## src/rtl/alu_share_ctrl_if.sv

```systemverilog
// ============================================================================
// Module   : alu_share_ctrl_if
// Desc     : Requester, ALU and response signal bundle for alu_share_ctrl.
// Revision : 1.0 - initial release
// ============================================================================
`timescale 1ns/1ps
`default_nettype none

interface alu_share_ctrl_if #(
    parameter int SIZE = 32
);
    logic            req0_valid;
    logic            req0_ready;
    logic [3:0]      req0_op;
    logic [SIZE-1:0] req0_a;
    logic [SIZE-1:0] req0_b;

    logic            req1_valid;
    logic            req1_ready;
    logic [3:0]      req1_op;
    logic [SIZE-1:0] req1_a;
    logic [SIZE-1:0] req1_b;

    logic [SIZE-1:0] alu_a;
    logic [SIZE-1:0] alu_b;
    logic [3:0]      alu_op;
    logic [SIZE-1:0] alu_f;
    logic            alu_cf;
    logic            alu_of;
    logic            alu_sf;
    logic            alu_pf;
    logic            alu_zf;

    logic            rsp_valid;
    logic            rsp_ready;
    logic            rsp_id;
    logic [SIZE-1:0] rsp_f;
    logic [4:0]      rsp_flags;
    logic            rsp_err;
    logic            busy;

    modport slave (
        input  req0_valid, req0_op, req0_a, req0_b,
        input  req1_valid, req1_op, req1_a, req1_b,
        input  alu_f, alu_cf, alu_of, alu_sf, alu_pf, alu_zf,
        input  rsp_ready,
        output req0_ready, req1_ready,
        output alu_a, alu_b, alu_op,
        output rsp_valid, rsp_id, rsp_f, rsp_flags, rsp_err, busy
    );

    modport master (
        output req0_valid, req0_op, req0_a, req0_b,
        output req1_valid, req1_op, req1_a, req1_b,
        output alu_f, alu_cf, alu_of, alu_sf, alu_pf, alu_zf,
        output rsp_ready,
        input  req0_ready, req1_ready,
        input  alu_a, alu_b, alu_op,
        input  rsp_valid, rsp_id, rsp_f, rsp_flags, rsp_err, busy
    );
endinterface

`default_nettype wire

```

## src/rtl/alu_share_ctrl.sv

```systemverilog
// ============================================================================
// Module   : alu_share_ctrl
// Desc     : Round-robin sequencer sharing one combinational ALU between two
//            requesters. Optional macro ALU_SHARE_OPCHK_EN flags op[3] illegal.
// Revision : 1.0 - initial release
// ============================================================================
`timescale 1ns/1ps
`default_nettype none

module alu_share_ctrl #(
    parameter int SIZE = 32
) (
    input  logic              clk,
    input  logic              rst,
    alu_share_ctrl_if.slave   bus
);

    typedef enum logic [1:0] {
        S_IDLE = 2'd0,
        S_EXEC = 2'd1,
        S_RESP = 2'd2
    } state_t;

    state_t          r_state;
    state_t          w_state_nxt;
    logic            r_last_grant;
    logic            r_rsp_id;
    logic [SIZE-1:0] r_alu_a;
    logic [SIZE-1:0] r_alu_b;
    logic [3:0]      r_alu_op;
    logic [SIZE-1:0] r_rsp_f;
    logic [4:0]      r_rsp_flags;

    logic            w_grant;
    logic            w_idle;
    logic            w_ready0;
    logic            w_ready1;
    logic            w_accept;
    logic [3:0]      w_sel_op;
    logic [SIZE-1:0] w_sel_a;
    logic [SIZE-1:0] w_sel_b;

    // On a tie the requester that did not win last time is granted
    always_comb begin
        w_grant = 1'b0;
        if (bus.req0_valid && bus.req1_valid) begin
            w_grant = ~r_last_grant;
        end else if (bus.req1_valid) begin
            w_grant = 1'b1;
        end
    end

    assign w_idle   = (r_state == S_IDLE);
    assign w_ready0 = w_idle && !w_grant && bus.req0_valid;
    assign w_ready1 = w_idle &&  w_grant && bus.req1_valid;
    assign w_accept = w_ready0 || w_ready1;
    assign w_sel_op = w_grant ? bus.req1_op : bus.req0_op;
    assign w_sel_a  = w_grant ? bus.req1_a  : bus.req0_a;
    assign w_sel_b  = w_grant ? bus.req1_b  : bus.req0_b;

    always_comb begin
        w_state_nxt = r_state;
        case (r_state)
            S_IDLE:  if (w_accept) w_state_nxt = S_EXEC;
            S_EXEC:  w_state_nxt = S_RESP;
            S_RESP:  if (bus.rsp_ready) w_state_nxt = S_IDLE;
            default: w_state_nxt = S_IDLE;
        endcase
    end

`ifdef ALU_SHARE_OPCHK_EN
    logic r_err_pend;
    logic r_rsp_err;

    always_ff @(posedge clk) begin
        if (rst) begin
            r_err_pend <= 1'b0;
            r_rsp_err  <= 1'b0;
        end else begin
            if (w_accept) begin
                r_err_pend <= w_sel_op[3];
            end
            if (r_state == S_EXEC) begin
                r_rsp_err <= r_err_pend;
            end
        end
    end

    assign bus.rsp_err = r_rsp_err;
`else
    logic r_err_pend;
    assign r_err_pend  = 1'b0;
    assign bus.rsp_err = 1'b0;
`endif

    always_ff @(posedge clk) begin
        if (rst) begin
            r_state      <= S_IDLE;
            r_last_grant <= 1'b1;
            r_rsp_id     <= 1'b0;
            r_alu_a      <= '0;
            r_alu_b      <= '0;
            r_alu_op     <= 4'd0;
            r_rsp_f      <= '0;
            r_rsp_flags  <= 5'd0;
        end else begin
            r_state <= w_state_nxt;
            if (w_accept) begin
                r_last_grant <= w_grant;
                r_rsp_id     <= w_grant;
`ifdef ALU_SHARE_OPCHK_EN
                // Illegal ops leave the ALU inputs untouched
                if (!w_sel_op[3]) begin
                    r_alu_a  <= w_sel_a;
                    r_alu_b  <= w_sel_b;
                    r_alu_op <= w_sel_op;
                end
`else
                r_alu_a  <= w_sel_a;
                r_alu_b  <= w_sel_b;
                r_alu_op <= w_sel_op;
`endif
            end
            if (r_state == S_EXEC) begin
                if (r_err_pend) begin
                    r_rsp_f     <= '0;
                    r_rsp_flags <= 5'd0;
                end else begin
                    r_rsp_f     <= bus.alu_f;
                    r_rsp_flags <= {bus.alu_of, bus.alu_sf, bus.alu_pf,
                                    bus.alu_zf, bus.alu_cf};
                end
            end
        end
    end

    assign bus.req0_ready = w_ready0;
    assign bus.req1_ready = w_ready1;
    assign bus.alu_a      = r_alu_a;
    assign bus.alu_b      = r_alu_b;
    assign bus.alu_op     = r_alu_op;
    assign bus.rsp_valid  = (r_state == S_RESP);
    assign bus.rsp_id     = r_rsp_id;
    assign bus.rsp_f      = r_rsp_f;
    assign bus.rsp_flags  = r_rsp_flags;
    assign bus.busy       = !w_idle;

endmodule

`default_nettype wire

```

## src/flat_wrapper.sv

```systemverilog
// flat-port wrapper written by rule: the top's interface ports become plain ports
module alu_share_ctrl_flat 
#(
    parameter int SIZE = 32
)
  (clk, rst, bus_req0_valid, bus_req0_op, bus_req0_a, bus_req0_b, bus_req1_valid, bus_req1_op, bus_req1_a, bus_req1_b, bus_alu_f, bus_alu_cf, bus_alu_of, bus_alu_sf, bus_alu_pf, bus_alu_zf, bus_rsp_ready, bus_req0_ready, bus_req1_ready, bus_alu_a, bus_alu_b, bus_alu_op, bus_rsp_valid, bus_rsp_id, bus_rsp_f, bus_rsp_flags, bus_rsp_err, bus_busy);
  alu_share_ctrl_if #(.SIZE(SIZE)) bus_i ();
  input  logic clk;
  input  logic rst;
  input wire logic [$bits(bus_i.req0_valid)-1:0] bus_req0_valid;
  input wire logic [$bits(bus_i.req0_op)-1:0] bus_req0_op;
  input wire logic [$bits(bus_i.req0_a)-1:0] bus_req0_a;
  input wire logic [$bits(bus_i.req0_b)-1:0] bus_req0_b;
  input wire logic [$bits(bus_i.req1_valid)-1:0] bus_req1_valid;
  input wire logic [$bits(bus_i.req1_op)-1:0] bus_req1_op;
  input wire logic [$bits(bus_i.req1_a)-1:0] bus_req1_a;
  input wire logic [$bits(bus_i.req1_b)-1:0] bus_req1_b;
  input wire logic [$bits(bus_i.alu_f)-1:0] bus_alu_f;
  input wire logic [$bits(bus_i.alu_cf)-1:0] bus_alu_cf;
  input wire logic [$bits(bus_i.alu_of)-1:0] bus_alu_of;
  input wire logic [$bits(bus_i.alu_sf)-1:0] bus_alu_sf;
  input wire logic [$bits(bus_i.alu_pf)-1:0] bus_alu_pf;
  input wire logic [$bits(bus_i.alu_zf)-1:0] bus_alu_zf;
  input wire logic [$bits(bus_i.rsp_ready)-1:0] bus_rsp_ready;
  output wire logic [$bits(bus_i.req0_ready)-1:0] bus_req0_ready;
  output wire logic [$bits(bus_i.req1_ready)-1:0] bus_req1_ready;
  output wire logic [$bits(bus_i.alu_a)-1:0] bus_alu_a;
  output wire logic [$bits(bus_i.alu_b)-1:0] bus_alu_b;
  output wire logic [$bits(bus_i.alu_op)-1:0] bus_alu_op;
  output wire logic [$bits(bus_i.rsp_valid)-1:0] bus_rsp_valid;
  output wire logic [$bits(bus_i.rsp_id)-1:0] bus_rsp_id;
  output wire logic [$bits(bus_i.rsp_f)-1:0] bus_rsp_f;
  output wire logic [$bits(bus_i.rsp_flags)-1:0] bus_rsp_flags;
  output wire logic [$bits(bus_i.rsp_err)-1:0] bus_rsp_err;
  output wire logic [$bits(bus_i.busy)-1:0] bus_busy;
  assign bus_i.req0_valid = bus_req0_valid;
  assign bus_i.req0_op = bus_req0_op;
  assign bus_i.req0_a = bus_req0_a;
  assign bus_i.req0_b = bus_req0_b;
  assign bus_i.req1_valid = bus_req1_valid;
  assign bus_i.req1_op = bus_req1_op;
  assign bus_i.req1_a = bus_req1_a;
  assign bus_i.req1_b = bus_req1_b;
  assign bus_i.alu_f = bus_alu_f;
  assign bus_i.alu_cf = bus_alu_cf;
  assign bus_i.alu_of = bus_alu_of;
  assign bus_i.alu_sf = bus_alu_sf;
  assign bus_i.alu_pf = bus_alu_pf;
  assign bus_i.alu_zf = bus_alu_zf;
  assign bus_i.rsp_ready = bus_rsp_ready;
  assign bus_req0_ready = bus_i.req0_ready;
  assign bus_req1_ready = bus_i.req1_ready;
  assign bus_alu_a = bus_i.alu_a;
  assign bus_alu_b = bus_i.alu_b;
  assign bus_alu_op = bus_i.alu_op;
  assign bus_rsp_valid = bus_i.rsp_valid;
  assign bus_rsp_id = bus_i.rsp_id;
  assign bus_rsp_f = bus_i.rsp_f;
  assign bus_rsp_flags = bus_i.rsp_flags;
  assign bus_rsp_err = bus_i.rsp_err;
  assign bus_busy = bus_i.busy;
  alu_share_ctrl #(.SIZE(SIZE)) u_core (.clk(clk), .rst(rst), .bus(bus_i));
endmodule
```

## config.mk

```make
export PLATFORM = asap7
export DESIGN_NAME = alu_share_ctrl_flat
export DESIGN_NICKNAME = d
export VERILOG_FILES = /design/src/rtl/alu_share_ctrl_if.sv /design/src/rtl/alu_share_ctrl.sv /design/src/flat_wrapper.sv
export SDC_FILE = /design/constraint.sdc
export NUM_CORES = 1
export LEC_CHECK = 0
export ABC_AREA = 1
export BUFFER_PORTS_ARGS = -buffer_cell BUFx2_ASAP7_75t_R
export CAP_MARGIN = 10
export CELL_PAD_IN_SITES_DETAIL_PLACEMENT = 0
export CELL_PAD_IN_SITES_GLOBAL_PLACEMENT = 1
export CORE_UTILIZATION = 25
export CORNER = BC
export CTS_CLUSTER_SIZE = 30
export DETAILED_ROUTE_END_ITERATION = 12
export PLACE_DENSITY_LB_ADDON = 0.1
export REMOVE_ABC_BUFFERS = 1
export SYNTH_ARGS = -nofsm -noshare
export SYNTH_HDL_FRONTEND = slang
export SYNTH_SLANG_ARGS = --single-unit
```

## constraint.sdc

```tcl
# times in ps, capacitances in fF
create_clock -name clk -period 395 [get_ports clk]
set_input_delay 19.75 -clock clk [delete_from_list [all_inputs] [get_ports clk]]
set_output_delay 19.75 -clock clk [all_outputs]
set_load 5 [all_outputs]
```

; Yosys cells after proc, flatten, opt, wreduce, memory -nomap -nowiden
; Index checks and enable logic that the tools add are counted.
[totals]
reg_bits = 109
out_inout_bits = 111
wordCells = 31
[classes]
n_eq_ne = 4
muxes = 8
bitwise = 1
n_reduce_logical = 10
[ops]
columns = operator, n
row1 = $mux 32, 2
row2 = $pmux 2 s3, 1
row3 = $logic_and 1x1->1, 5
row4 = $mux 2, 2
row5 = $mux 4, 1
row6 = $ne 2x2->1 const B, 2
row7 = $eq 2x1->1 const B, 1
row8 = $eq 2x2->1 const B, 1
row9 = $logic_not 1->1, 2
row10 = $logic_not 2->1, 1
row11 = $mux 1, 2
row12 = $reduce_and 2->1, 1
row13 = $logic_or 1x1->1, 1
row14 = $not 1->1, 1

; Logic depth before layout (Yosys ltp)
; Gate-level depths: netlist of the first run.
[logic_depth]
ltp_word = 8
depth_mapped = 8
mapped_depth_nobuf = 6

; Worst setup path before layout of the first run
; Ideal clock, no wire load.
[synth_path]
path_type = reg2reg
startpoint = reg u_core.r_state[1]
endpoint = reg u_core.r_alu_b[25] (netlist: u_core.bus.alu_b[25])
setup_time_ps = 11.0
arrival_time_ps = 187.3
required_ps = 384.0
path_slack_ps = 196.8
stages_incl_launch_ff = 7
n_path_buf = 2
synth_period_minus_slack_ps = 198.2
cell_sequence = DFFHQNx1 > NAND2x1 > AOI21x1 > BUFx2 > BUFx2 > OAI21x1 > NOR2x1
[synth_via]
elab_chain_len = 4
elab_cells_between_ends = 6
classes_between = reduce/logical (6)
[synth_rtl]
columns = element, line_no
row1 = "start, declared", alu_share_ctrl.sv:24  ; state_t r_state;
row2 = "start signal, assigned", alu_share_ctrl.sv:107  ; r_state <= w_state_nxt;
row3 = $logic_not 2->1 (*), alu_share_ctrl.sv:53  ; assign w_idle = (r_state == S_IDLE);
row4 = $logic_and 1x1->1 (on tied branches) (2 in series), "alu_share_ctrl.sv:54, alu_share_ctrl.sv:55"
row5 = $logic_or 1x1->1 (*), alu_share_ctrl.sv:56  ; assign w_accept = w_ready0 || w_ready1;
row6 = "end signal, assigned", alu_share_ctrl.sv:120  ; r_alu_b <= w_sel_b;
row7 = "end, declared", alu_share_ctrl.sv:29  ; logic [SIZE-1:0] r_alu_b;
; Mark *: on every way between the ends. The rest lies on a longest branch, timed or not.
; A chain may end at the register's enable or synchronous reset.

; Worst setup path after layout of the first run
[layout_path]
startpoint = reg u_core.r_last_grant
endpoint = reg u_core.r_alu_b[9] (netlist: u_core.bus.alu_b[9])
[layout_via]
elab_chain_len = 6
elab_cells_between_ends = 9
classes_between = mux (2) / bitwise (1) / reduce/logical (6)
[layout_rtl]
columns = element, line_no
row1 = "start, declared", alu_share_ctrl.sv:26  ; logic r_last_grant;
row2 = "start signal, assigned", alu_share_ctrl.sv:109  ; r_last_grant <= w_grant;
row3 = $not 1->1 (*), alu_share_ctrl.sv:47  ; w_grant = ~r_last_grant;
row4 = $mux 1 (*), alu_share_ctrl.sv:46  ; if (bus.req0_valid && bus.req1_valid) begin
row5 = $logic_not 1->1, alu_share_ctrl.sv:54  ; assign w_ready0 = w_idle && !w_grant && bus.req0_valid;
row6 = $logic_and 1x1->1 (2 in series), alu_share_ctrl.sv:54
row7 = $logic_or 1x1->1, alu_share_ctrl.sv:56
; Marked as above.

==> reports/results.md, run 1 <==
| Stage | Parameter | Reported |
|:---|:---|:---|
| worst setup path | Endpoint of the lowest-slack register-to-register path | u_core.bus.alu_b[9]$_SDFFE_PP0P_ |
| floorplanning | Chip Height | 20.68 um |
| power and ir drop | Maximum vdd ir drop | 3.116 mV |
| clocking | Clock tree from TritonCTS | built |
| cells and area | Ratio of cells with drive above 1 in the final layout | 48.76% |
| route | Detail-routed via count per cell | 5.390 |
| placed design | GP Congestion | 0.5307 |
| floorplanning | Floorplan die area | 427.5 um^2 |
| power and ir drop | Internal power contribution | 0.0008182 W |
| worst setup path | Number of cell instances on the worst register-to-register path | 8 |
| power and ir drop | Power density cells | 10160 nW/um^2 |
| placed design | Buffers on Ports | 287 |
| global routing | Number of global-route vias before repair | 7539 |
| worst setup path | Crit-path cells | OAI21x1, BUFx6f, NAND2x1, NAND2x1, BUFx2, NOR2x1, BUFx2, NOR2x1 |
| synth | Synth cell count leaders | NAND2x1 (208), NOR2x1 (139), INVx1 (115) |
| worst setup path | Critical path data arrival time | 278 ps |
| clocking | Clock-pin slew of the registers on the worst-case setup and hold paths | 27 ps |
| floorplanning | IO Pins | 289 |
| route | Total via count after detailed routing | 7497 |
| floorplanning | Die width | 20.68 um |
| global routing | Most utilized layer in the global route result | M2 |
| min path | Hold Crit Endpoint | u_core.bus.alu_op[3]$_SDFFE_PP0P_ |
| worst setup path | CP Class | reg2reg |
| power and ir drop | Static Leak | 76.05 nW |
| synth | Cell types with the largest area share after synthesis | DFFHQNx1 (36%), NAND2x1 (21%), NOR2x1 (14%) |
| power and ir drop | Switching power share of the total | 37.28% |
| worst setup path | Family with the most delay on the worst path | buffers and inverters |
| route | First-pass DRT Iterations | 2 |
| synth | Fraction of the yosys area taken by sequential cells | 36.45% |
| clocking | Gates resized, CTS repair | 0 |
| synth | Number of synthesized register bits | 109 |
| global routing | GRT Overall Usage | 6.957% |
| global routing | Wire length of the first global-routing pass | 3803 um |
| worst setup path | Critical path buffers and inverters | 3 |
| global routing | M3 track demand over resource in global routing | 11.99% |
| synth | Unique masters post-synth | 13 |
| worst setup path | Critical register-to-register path startpoint | u_core.r_last_grant$_SDFFE_PP1P_ |
| cells and area | Utilization after layout | 37.53% |
| min path | Startpoint of the worst hold path | bus_req0_op[3] |
| worst setup path | CP max FO | 69 |
| route | Overall routed net length | 2411 um |
| sta | Highest achievable clock rate | 4295 MHz |
| clocking | Sink count of the clock tree | 109 |
| clocking | # Post-CTS Setup Buffers | 0 |
| power and ir drop | Combinational group share of total power | 41.5% |
| sta | RSZ-0062 raised after global routing | false |
| synth | Most repeated cell in the gate-level netlist after synthesis | NAND2x1 |
| synth | Yosys top cell area share | 36.45% |
| worst setup path | Crit end category | flip-flop |
| worst setup path | Largest incremental delay on the critical path | 46 ps |
| synth | Warning count from the yosys run | 1 |
| synth | Mean post-synth cell area | 0.1130 um^2 |
| floorplanning | Floorplan row count | 68 |
| global routing | M2 Resource Use GR | 16.29% |
| worst setup path | Register-to-register path setup slack | 162 ps |
| clocking | Number of H-tree levels | 3 |
| clocking | Clock Tree Buf Depth | 2 |
| worst setup path | CP max stage cell | DFFHQNx1 |
| sta | Worst slew slack as a fraction of its limit | 43.09% |
| sta | Final cycle utilization of the critical path | 58.95% |
| route | Routed length per instance | 1.733 um |
| clocking | Skew-Pair Late Insertion Delay | 53 ps |
| synth | Post-synthesis instance total | 772 |
| cells and area | Antenna fix cells | 0 |
| synth | Cell type with the largest total area after synthesis | DFFHQNx1 |
| sta | Hold Fails Final Rpt | 0 |
| synth | Async set or reset register ratio after synthesis | 0% |
| global routing | Remaining global-route overflow | 0 |
| sta | Slew at the pin closest to its max-slew limit | 182.1 ps |
| power and ir drop | Proportion of power drawn by flip-flops and latches | 38.3% |
| global routing | Global routing usage on M4 | 3.728% |
| power and ir drop | Part of the power in the clock network | 20.2% |
| worst setup path | Startpoint kind of the worst setup timing path | flip-flop |
| sta | Worst clock skew | 4.955 ps |
| cells and area | Net count, final | 1428 |
| cells and area | Filler Cell Count | 1907 |
| route | DRC viols | 0 |
| cells and area | Area Overhead vs Synth | 47.20% |
| placed design | Detailed placer's ending HPWL | 1732 um |
| flow run | Number of maximum-capacitance constraint violations | 0 |
| sta | Final setup viols | 0 |
| global routing | Pin count of the biggest net entering global routing | 70 |
| synth | Most common flop cell mapped by yosys | DFFHQNx1 |
| floorplanning | Placeable Area | 342.0 um^2 |
| route | Number of design-rule violations left by the first detailed-router iteration | 41 |
| sta | Time the final worst path needs with I/O delays and setup | 232.9 ps |
| worst setup path | Worst path required time | 440 ps |
| min path | Hold Crit Depth | 6 |
| synth | Synthesized cell area | 87.20 um^2 |
| status | Outcome | finished clean |
| sta | Worst-case setup margin in the final layout | 162.1 ps |
| clocking | Number of buffers created by CTS | 9 |
| power and ir drop | Switching power total | 0.0004864 W |
| clocking | Buffer type at the clock tree root | BUFx4 |
| placed design | Worst slack at placement | 192.0 ps |
| min path | Path class of the lowest-slack min-delay path | in2reg |
| clocking | Hold buffer count at cts | 212 |
| floorplanning | Starting Density | 25.49% |
| route | Number of nets still failing antenna checks after routing | 0 |
| sta | Max-slew violation count | 0 |
[cell usage in the layout, fill, tap and decap left out]
cell type	count
TIELOx1	1
OA21x2	76
BUFx4	9
AOI21x1	2
AND2x2	3
OAI21x1	69
AO21x1	1
BUFx6f	5
INVx2	1
INVx1	114
INVx8	1
BUFx2	504
BUFx3	5
BUFx24	1
CKINVDCx5p33	2
BUFx12	2
INVx6	1
DFFHQNx1	109
NAND2x1	208
NOR2x1	139
INVx3	2
[worst reg2reg max path, delay by kind of cell, from the launching register on]
family                 cells  stage delay (ps)
AOI/OAI and AO/OA          1               18
buffers and inverters      3               70
DFF                        1               46
and+or+nand+nor            4               92
[metal layers]
metal / share of wire [%] / routed length, um
M5: 5.2 / 125
M4: 11 / 261
M2: 44 / 1050
M6: 0 / 0
M7: 0 / 0
M3: 40 / 973
[through the flow]
step	instances	setup TNS [ps]	total power (W)	area [um^2]	hold slack (ps)
after floorplan	724	-29327	0.0009389	83.66	33.98
after global placement	1158	0	0.001002	110.2	45.82
after detailed placement	1158	0	0.001000	110.2	45.87
after CTS	1386	0	0.001318	128.0	0.03389
after global routing	1391	0	0.001357	128.4	0.1870
final	1391	0	0.001305	128.4	2.512
[kinds of logic after synthesis]
kind of cell           share of synthesized area [%]
and+or+nand+nor                                35.11
buffers and inverters                          9.898
AOI/OAI and AO/OA                              18.49
DFF                                            36.45
other                                        0.05016
[how the worst max path moves through the flow]
stage          slack (ps)  cells past startpoint                                 to                              from
2_1_floorplan        -415                      5   u_core.bus.alu_a[0]$_SDFFE_PP0P_  u_core.r_last_grant$_SDFFE_PP1P_
3_3_place_gp          192                      7  u_core.bus.alu_a[24]$_SDFFE_PP0P_  u_core.r_last_grant$_SDFFE_PP1P_
3_5_place_dp          192                      7  u_core.bus.alu_b[30]$_SDFFE_PP0P_  u_core.r_last_grant$_SDFFE_PP1P_
4_1_cts               159                      4                     bus_req0_ready  u_core.r_last_grant$_SDFFE_PP1P_
5_1_grt               153                      9  u_core.bus.alu_b[10]$_SDFFE_PP0P_  u_core.r_last_grant$_SDFFE_PP1P_
6_report              162                      8   u_core.bus.alu_b[9]$_SDFFE_PP0P_  u_core.r_last_grant$_SDFFE_PP1P_
[flip-flops by register name, indices dropped and copies added (netlist names)]
register              flops
u_core.bus.alu_a         32
u_core.bus.alu_b         32
u_core.bus.alu_op         4
u_core.bus.rsp_f         32
u_core.bus.rsp_flags      5
u_core.bus.rsp_id         1
u_core.r_last_grant       1
u_core.r_state            2
[power groups by stage]
| stage | combinational (W) | sequential, W | clock (W) |
|---|---|---|---|
| after floorplan | 0.000424 | 0.000515 | 0 |
| after global placement | 0.000487 | 0.000516 | 0 |
| after detailed placement | 0.000484 | 0.000516 | 0 |
| after CTS | 0.000545 | 0.000500 | 0.000273 |
| after global routing | 0.000570 | 0.000502 | 0.000285 |
| final | 0.000542 | 0.000500 | 0.000263 |
[final cells by class]
class | instances | area (um^2) | area share, %
Clock inverter | 5 | 0.9769 | 0.7610
Inverter | 116 | 5.118 | 3.987
Timing Repair Buffer | 515 | 38.35 | 29.87
Sequential cell | 109 | 31.78 | 24.76
Clock buffer | 11 | 1.385 | 1.079
Tie cell | 1 | 0.04374 | 0.03408
Tap cell | 136 | 3.966 | 3.090
Multi-Input combinational cell | 498 | 46.74 | 36.42
Power figures use the tool's default switching activity.
==> run 2, diff against run 1 <==
--- a/config.mk
+++ b/config.mk
@@ -5,7 +5,7 @@
 export SDC_FILE = /design/constraint.sdc
 export NUM_CORES = 1
 export LEC_CHECK = 0
-export ABC_AREA = 1
+export ABC_AREA = 0
 export BUFFER_PORTS_ARGS = -buffer_cell BUFx2_ASAP7_75t_R
 export CAP_MARGIN = 10
 export CELL_PAD_IN_SITES_DETAIL_PLACEMENT = 0
==> constraint.sdc (replaced) <==
# times in ps, capacitances in fF
create_clock -name clk -period 210 [get_ports clk]
set_input_delay 10.5 -clock clk [delete_from_list [all_inputs] [get_ports clk]]
set_output_delay 10.5 -clock clk [all_outputs]
set_load 5 [all_outputs]
==> reports/results.md, run 2 <==
| Stage | Parameter | Reported | vs previous |
|:---|:---|:---|:---|
| status | Outcome | finished clean |  |
| route | Overall routed net length | 2449 um | +1.6% |
| power and ir drop | Maximum vdd ir drop | 4.475 mV | +44% |
| placed design | Buffers on Ports | 287 | unchanged |
| cells and area | Area Overhead vs Synth | 55.38% |  |
| floorplanning | Floorplan die area | 380.5 um^2 | -11% |
| sta | Final cycle utilization of the critical path | 97.54% | +39 points |
| synth | Fraction of the yosys area taken by sequential cells | 41.48% | +5.0 points |
| global routing | Wire length of the first global-routing pass | 3737 um | -1.7% |
| sta | RSZ-0062 raised after global routing | false |  |
| route | Total via count after detailed routing | 7544 | +0.63% |
| synth | Warning count from the yosys run | 1 | unchanged |
| global routing | Remaining global-route overflow | 0 | unchanged |
| sta | Max-slew violation count | 0 | unchanged |
| synth | Post-synthesis instance total | 635 | -18% |
| synth | Most repeated cell in the gate-level netlist after synthesis | INVx1 |  |
| synth | Cell type with the largest total area after synthesis | DFFHQNx1 |  |
| clocking | Clock-pin slew of the registers on the worst-case setup and hold paths | 25 ps | -2 ps |
| route | Number of design-rule violations left by the first detailed-router iteration | 162 | +300% |
| min path | Path class of the lowest-slack min-delay path | in2reg |  |
| power and ir drop | Internal power contribution | 0.001692 W | +110% |
| power and ir drop | Power density cells | 20850 nW/um^2 | +110% |
| clocking | Number of buffers created by CTS | 9 | unchanged |
| route | Detail-routed via count per cell | 5.857 | +8.7% |
| cells and area | Combined area of the multi-input logic cells | 34.89 um^2 | -25% |
| synth | Most common flop cell mapped by yosys | DFFHQNx1 |  |
| sta | Worst slew slack as a fraction of its limit | 58.33% | +15 points |
| global routing | Number of global-route vias before repair | 7518 | -0.28% |
| worst setup path | CP max FO | 36 | -48% |
| floorplanning | IO Pins | 289 | unchanged |
| power and ir drop | Combinational group share of total power | 39.0% | -2.5 points |
| cells and area | Antenna fix cells | 0 | unchanged |
| clocking | Skew-Pair Late Insertion Delay | 50 ps | -3 ps |
| global routing | Pin count of the biggest net entering global routing | 64 | -8.6% |
| worst setup path | Worst path required time | 253 ps | -187 ps |
| cells and area | Ratio of cells with drive above 1 in the final layout | 65.26% | +16 points |
| sta | Highest achievable clock rate | 4882 MHz | +14% |
| synth | Synthesized cell area | 76.62 um^2 | -12% |
| min path | Startpoint of the worst hold path | bus_req1_a[0] |  |
| clocking | Sink count of the clock tree | 109 | unchanged |
| route | DRC viols | 0 | unchanged |
| power and ir drop | Switching power share of the total | 31.86% | -5.4 points |
| synth | Yosys top cell area share | 41.48% | +5.0 points |
| power and ir drop | Switching power total | 0.0007909 W | +63% |
| floorplanning | Floorplan row count | 64 | -5.9% |
| sta | Tightest hold margin | 2.317 ps | -0.1957 ps |
| synth | Async set or reset register ratio after synthesis | 0% | unchanged |
| clocking | Number of H-tree levels | 3 | unchanged |
| route | First-pass DRT Iterations | 4 | +2 |
| floorplanning | Die width | 19.51 um | -5.7% |
| cells and area | Highest-count cells in the layout ignoring fill and taps | BUFx2 (550), INVx1 (109), DFFHQNx1 (109) |  |
| cells and area | Most common cell after layout, fill and taps aside | BUFx2 |  |
| power and ir drop | Part of the power in the clock network | 22.0% | +1.8 points |
| route | Number of nets still failing antenna checks after routing | 0 | unchanged |
| floorplanning | Starting Density | 25.42% | -0.074 points |
| flow run | Number of maximum-capacitance constraint violations | 0 | unchanged |
| route | Routed length per instance | 1.901 um | +9.7% |
| worst setup path | Crit end category | flip-flop |  |
| worst setup path | Critical register-to-register path startpoint | u_core.r_state[1]$_SDFFE_PP0P_ |  |
| worst setup path | CP Class | reg2reg |  |
| worst setup path | Startpoint kind of the worst setup timing path | flip-flop |  |
| floorplanning | Chip Height | 19.51 um | -5.7% |
| worst setup path | Start point of the critical path | u_core.r_state[1]$_SDFFE_PP0P_ |  |
| global routing | GRT Overall Usage | 7.689% | +0.73 points |
| synth | Unique masters post-synth | 20 | +7 |
| cells and area | Net count, final | 1334 | -6.6% |
| sta | Hold Fails Final Rpt | 0 | unchanged |
| synth | Number of synthesized register bits | 109 | unchanged |
| sta | Slew at the pin closest to its max-slew limit | 133.4 ps | -48.76 ps |
| clocking | Clock Tree Buf Depth | 2 | unchanged |
| synth | Synth cell count leaders | INVx1 (110), DFFHQNx1 (109), AO21x1 (105), OA211x2 (105) |  |
| cells and area | Utilization after layout | 39.50% | +2.0 points |
| cells and area | Filler Cell Count | 1661 | -13% |
| worst setup path | Critical path data arrival time | 248 ps | -30 ps |
| floorplanning | Placeable Area | 301.4 um^2 | -12% |
| synth | Cell types with the largest area share after synthesis | DFFHQNx1 (41%), OA211x2 (16%), AO21x1 (12%) |  |
| sta | Final setup viols | 0 | unchanged |
| synth | Mean post-synth cell area | 0.1207 um^2 | +6.8% |
| power and ir drop | Proportion of power drawn by flip-flops and latches | 38.9% | +0.6 points |
| placed design | Detailed placer's ending HPWL | 1742 um | +0.55% |
| power and ir drop | Static Leak | 72.63 nW | -4.5% |
| placed design | GP Congestion | 0.5665 | +6.7% |
| clocking | # Post-CTS Setup Buffers | 0 | unchanged |
| sta | Time the final worst path needs with I/O delays and setup | 204.8 ps | -28.02 ps |
| clocking | Buffer type at the clock tree root | BUFx4 |  |
| cells and area | Seq. cell area | 31.78 um^2 | unchanged |
| clocking | Clock tree from TritonCTS | built |  |
| sta | Worst clock skew | 2.638 ps | -2.318 ps |
[run 2: routing by layer]
metal | vias up | global-route usage, % | share of wire (%) | wire length (um)
M1 | 3107 | - | - | -
M5 | 0 | 3.050 | 5.9 | 144
M2 | 3846 | 16.63 | 40 | 987
M6 | 0 | 0 | 0 | 0
M3 | 454 | 14.06 | 43 | 1057
M7 | - | 0 | 0 | 0
M4 | 137 | 4.156 | 11 | 260
[run 2: timing repair]
| item | 4_1_cts | 5_1_grt |
|---|---|---|
| hold buffers | 207 | 54 |
| endpoints found under the hold margin | 108 | 34 |
| setup endpoints to repair | 1 | 1 |
| resized for setup | 1 | 5 |
[run 2: through the flow]
stage               power, W  instance area [um^2]  setup slack, ps  setup TNS [ps]  instances
finish              0.002483                 119.0            5.164               0       1288
floorplan           0.001643                 71.53           -176.3          -14624        582
global route        0.002563                 119.0            2.221               0       1288
detailed placement  0.001819                 97.69            19.89               0       1012
global placement    0.001817                 97.69            24.04               0       1012
CTS                 0.002465                 115.0            1.875               0       1234
[run 2: final cells by class]
| type | instances | share of cell area, % |
|---|---|---|
| multi-input combinational | 362 | 29.31 |
| sequential | 109 | 26.70 |
| inverter | 110 | 4.054 |
| clock buffer | 14 | 1.825 |
| clock inverter | 1 | 0.06124 |
| tie | 1 | 0.03674 |
| timing repair buffer | 563 | 34.88 |
| tap | 128 | 3.135 |
[run 2: final timing paths]
check	depth (start not counted)	endpoint	slack, ps
worst max-delay path	6	u_core.bus.alu_b[19]$_SDFFE_PP0P_	5
worst min-delay path	4	u_core.bus.alu_a[0]$_SDFFE_PP0P_	2
worst max register to register	6	u_core.bus.alu_b[19]$_SDFFE_PP0P_	5
worst min register to register	2	u_core.bus.rsp_id$_SDFFE_PP0P_	53
[run 2: cells by family (layout without fill, tap and decap cells)]
logic type	Yosys count	count (layout)	share of synthesized area (%)
other	1	1	0.05709
DFF	109	109	41.48
AOI/OAI and AO/OA	215	215	28.68
and+or+nand+nor	147	147	16.86
buffers and inverters	163	688	12.92
[run 2: worst max-delay path: stages, from the launching register on]
cell and delay [ps]:
DFFHQNx1 53, NAND2x2 18, AO21x2 21, BUFx3 41
AO21x1 20, OA211x2 18, BUFx2 13
[run 2: power groups by stage]
stage | clock [W] | sequential [W] | combinational [W]
final | 0.000547 | 0.000967 | 0.000969
after detailed placement | 0 | 0.000996 | 0.000822
after global routing | 0.000577 | 0.000972 | 0.00101
after CTS | 0.000557 | 0.000967 | 0.000940
after global placement | 0 | 0.000997 | 0.000820
after floorplan | 0 | 0.000996 | 0.000647
==> run 3, diff against run 2 <==
--- a/config.mk
+++ b/config.mk
@@ -10,7 +10,8 @@
 export CAP_MARGIN = 10
 export CELL_PAD_IN_SITES_DETAIL_PLACEMENT = 0
 export CELL_PAD_IN_SITES_GLOBAL_PLACEMENT = 1
-export CORE_UTILIZATION = 25
+export CORE_ASPECT_RATIO = 0.75
+export CORE_UTILIZATION = 32
 export CORNER = BC
 export CTS_CLUSTER_SIZE = 30
 export DETAILED_ROUTE_END_ITERATION = 12
==> reports/results.md, run 3 (synthesis gave the netlist of run 2 again) <==
| Stage | Parameter | Reported | vs previous |
|:---|:---|:---|:---|
| status | Outcome | finished clean |  |
| worst setup path | Worst path required time | 200 ps | -53 ps |
| floorplanning | IO Pins | 289 | unchanged |
| global routing | Remaining global-route overflow | 0 | unchanged |
| route | Number of nets still failing antenna checks after routing | 0 | unchanged |
| worst setup path | Endpoint of the lowest-slack register-to-register path | u_core.bus.rsp_f[21]$_SDFFE_PP0P_ |  |
| clocking | Buffer type at the clock tree root | BUFx4 |  |
| global routing | Wire length of the first global-routing pass | 3455 um | -7.5% |
| floorplanning | Floorplan die area | 306.0 um^2 | -20% |
| sta | Hold Fails Final Rpt | 0 | unchanged |
| route | Number of design-rule violations left by the first detailed-router iteration | 174 | +7.4% |
| floorplanning | Chip Height | 15.40 um | -21% |
| placed design | Buffers on Ports | 287 | unchanged |
| sta | Final cycle utilization of the critical path | 93.95% | -3.6 points |
| floorplanning | Starting Density | 32.50% | +7.1 points |
| min path | Path class of the lowest-slack min-delay path | in2reg |  |
| placed design | Worst slack at placement | 27.67 ps | +7.775 ps |
| power and ir drop | Static Leak | 73.21 nW | +0.80% |
| worst setup path | Critical register-to-register path startpoint | u_core.r_state[1]$_SDFFE_PP0P_ |  |
| route | Total via count after detailed routing | 7680 | +1.8% |
| floorplanning | Floorplan row count | 49 | -23% |
| min path | Startpoint of the worst hold path | bus_req1_a[14] |  |
| placed design | GP Congestion | 0.5608 | -1.0% |
| route | First-pass DRT Iterations | 4 | unchanged |
| clocking | Skew-Pair Late Insertion Delay | 50 ps | about the same |
| worst setup path | Startpoint kind of the worst setup timing path | flip-flop |  |
| cells and area | Most common cell after layout, fill and taps aside | BUFx2 |  |
| power and ir drop | Power density cells | 20600 nW/um^2 | -1.2% |
| cells and area | Combined area of the multi-input logic cells | 34.89 um^2 | unchanged |
| sta | Time the final worst path needs with I/O delays and setup | 197.3 ps | -7.536 ps |
| clocking | Number of H-tree levels | 3 | unchanged |
| clocking | Clock Tree Buf Depth | 2 | unchanged |
| clocking | Sink count of the clock tree | 109 | unchanged |
| cells and area | Ratio of cells with drive above 1 in the final layout | 65.61% | +0.36 points |
| clocking | Number of buffers created by CTS | 9 | unchanged |
| min path | Hold Crit Endpoint | u_core.bus.alu_a[14]$_SDFFE_PP0P_ |  |
| min path | Hold Crit Depth | 4 | unchanged |
| worst setup path | CP Class | reg2out |  |
| clocking | Clock tree from TritonCTS | built |  |
| global routing | GRT Overall Usage | 8.742% | +1.1 points |
| worst setup path | Number of cell instances on the worst register-to-register path | 5 | -1 |
| sta | Highest achievable clock rate | 5068 MHz | +3.8% |
| worst setup path | Critical path data arrival time | 187 ps | -61 ps |
| power and ir drop | Maximum vdd ir drop | 5.272 mV | +18% |
| placed design | Detailed placer's ending HPWL | 1557 um | -11% |
| global routing | Pin count of the biggest net entering global routing | 107 | +67% |
| sta | Worst clock skew | 3.341 ps | +0.7035 ps |
| cells and area | Net count, final | 1345 | +0.82% |
| sta | Sum Neg Setup Slack | 0 ps | unchanged |
| sta | RSZ-0062 raised after global routing | false |  |
| global routing | Number of global-route vias before repair | 7294 | -3.0% |
| sta | Worst slew slack as a fraction of its limit | 49.99% | -8.3 points |
| floorplanning | Placeable Area | 235.8 um^2 | -22% |
| flow run | Number of maximum-capacitance constraint violations | 0 | unchanged |
| route | DRC viols | 0 | unchanged |
| route | Routed length per instance | 1.785 um | -6.1% |
| worst setup path | Register-to-register path setup slack | 15 ps | +9 ps |
| cells and area | Area Overhead vs Synth | 55.58% |  |
| floorplanning | Die width | 19.87 um | +1.9% |
| cells and area | Antenna fix cells | 0 | unchanged |
| cells and area | Filler Cell Count | 1311 | -21% |
| sta | Final setup viols | 0 | unchanged |
| worst setup path | CP max stage cell | DFFHQNx1 |  |
| worst setup path | Largest incremental delay on the critical path | 50 ps | -3 ps |
| cells and area | Highest-count cells in the layout ignoring fill and taps | BUFx2 (562), INVx1 (109), DFFHQNx1 (109) |  |
| worst setup path | Crit end category | primary output |  |
| sta | Max-slew violation count | 0 | unchanged |
| sta | Worst-case setup margin in the final layout | 12.70 ps | +7.536 ps |
| worst setup path | CP max FO | 40 | +11% |
| worst setup path | Crit-path cells | BUFx3, NOR2x1, BUFx2 |  |
| clocking | Clock-pin slew of the registers on the worst-case setup and hold paths | 26 ps | about the same |
| cells and area | Seq. cell area | 31.78 um^2 | unchanged |
| sta | Tightest hold margin | 1.991 ps | -0.3261 ps |
| route | Overall routed net length | 2267 um | -7.4% |
| route | Detail-routed via count per cell | 6.047 | +3.2% |
| sta | Slew at the pin closest to its max-slew limit | 160.0 ps | +26.69 ps |
run 3: cell types whose count changed in the layout (fill, tap and decap cells not counted), sizes merged:
cell     previous run  this run
INV               111       113
BUF               577       586
CKINVDC             0         1
run 3: layout make-up:
class / instances / area share [%]
multi-input combinational: 362 / 29.27
clock inverter: 4 / 0.5137
inverter: 110 / 4.048
sequential: 109 / 26.66
tap: 98 / 2.397
clock buffer: 12 / 1.431
tie: 1 / 0.03669
timing repair buffer: 574 / 35.64
run 3: worst max-delay path by stage:
stage | startpoint | to | depth (start not counted)
2_1_floorplan | u_core.r_state[1]$_SDFFE_PP0P_ | u_core.bus.alu_a[0]$_SDFFE_PP0P_ | 4
3_3_place_gp | u_core.r_state[1]$_SDFFE_PP0P_ | u_core.bus.rsp_f[31]$_SDFFE_PP0P_ | 4
5_1_grt | u_core.r_last_grant$_SDFFE_PP1P_ | bus_req1_ready | 4
6_report | u_core.r_state[1]$_SDFFE_PP0P_ | bus_rsp_valid | 3
4_1_cts | u_core.r_last_grant$_SDFFE_PP1P_ | bus_req1_ready | 4
3_5_place_dp | u_core.r_state[1]$_SDFFE_PP0P_ | u_core.bus.rsp_f[20]$_SDFFE_PP0P_ | 4
run 3: per-layer routing:
layer	routed length [um]	share of wire (%)	global-route usage (%)
M2	862	38	18.74
M3	997	44	16.15
M4	250	11	4.046
M5	156	6.9	4.185
M6	0	0	0
M7	0	0	0
run 3: through the flow:
| step | util, % | total power [W] | instances | cell area (um^2) |
|---|---|---|---|---|
| 6_report | 50.56 | 0.002456 | 1270 | 119.2 |
| 3_5_place_dp | 41.08 | 0.001811 | 979 | 96.84 |
| 4_1_cts | 48.24 | 0.002419 | 1195 | 113.7 |
| 5_1_grt | 50.56 | 0.002530 | 1270 | 119.2 |
| 3_3_place_gp | 41.08 | 0.001808 | 979 | 96.84 |
| 2_1_floorplan | - | 0.001643 | 582 | 71.53 |
run 3: repair_timing:
item / CTS / global route
endpoints found under the hold margin: 108 / 46
hold buffers: 200 / 75
setup buffers: 0 / 0
resized for setup: 0 / 0
run 3: power breakdown:
group          switching, W  leakage (nW)  total (W)  internal (W)
logic              0.000463          53.9   0.000974      0.000511
registers         0.0000549          17.5   0.000966      0.000912
clock network      0.000290          1.78   0.000516      0.000226
run 3: critical path, delay by kind of cell, from the launching register on:
kind | cells | cell delay [ps]
buffers and inverters | 2 | 65
and+or+nand+nor | 1 | 17
DFF | 1 | 50
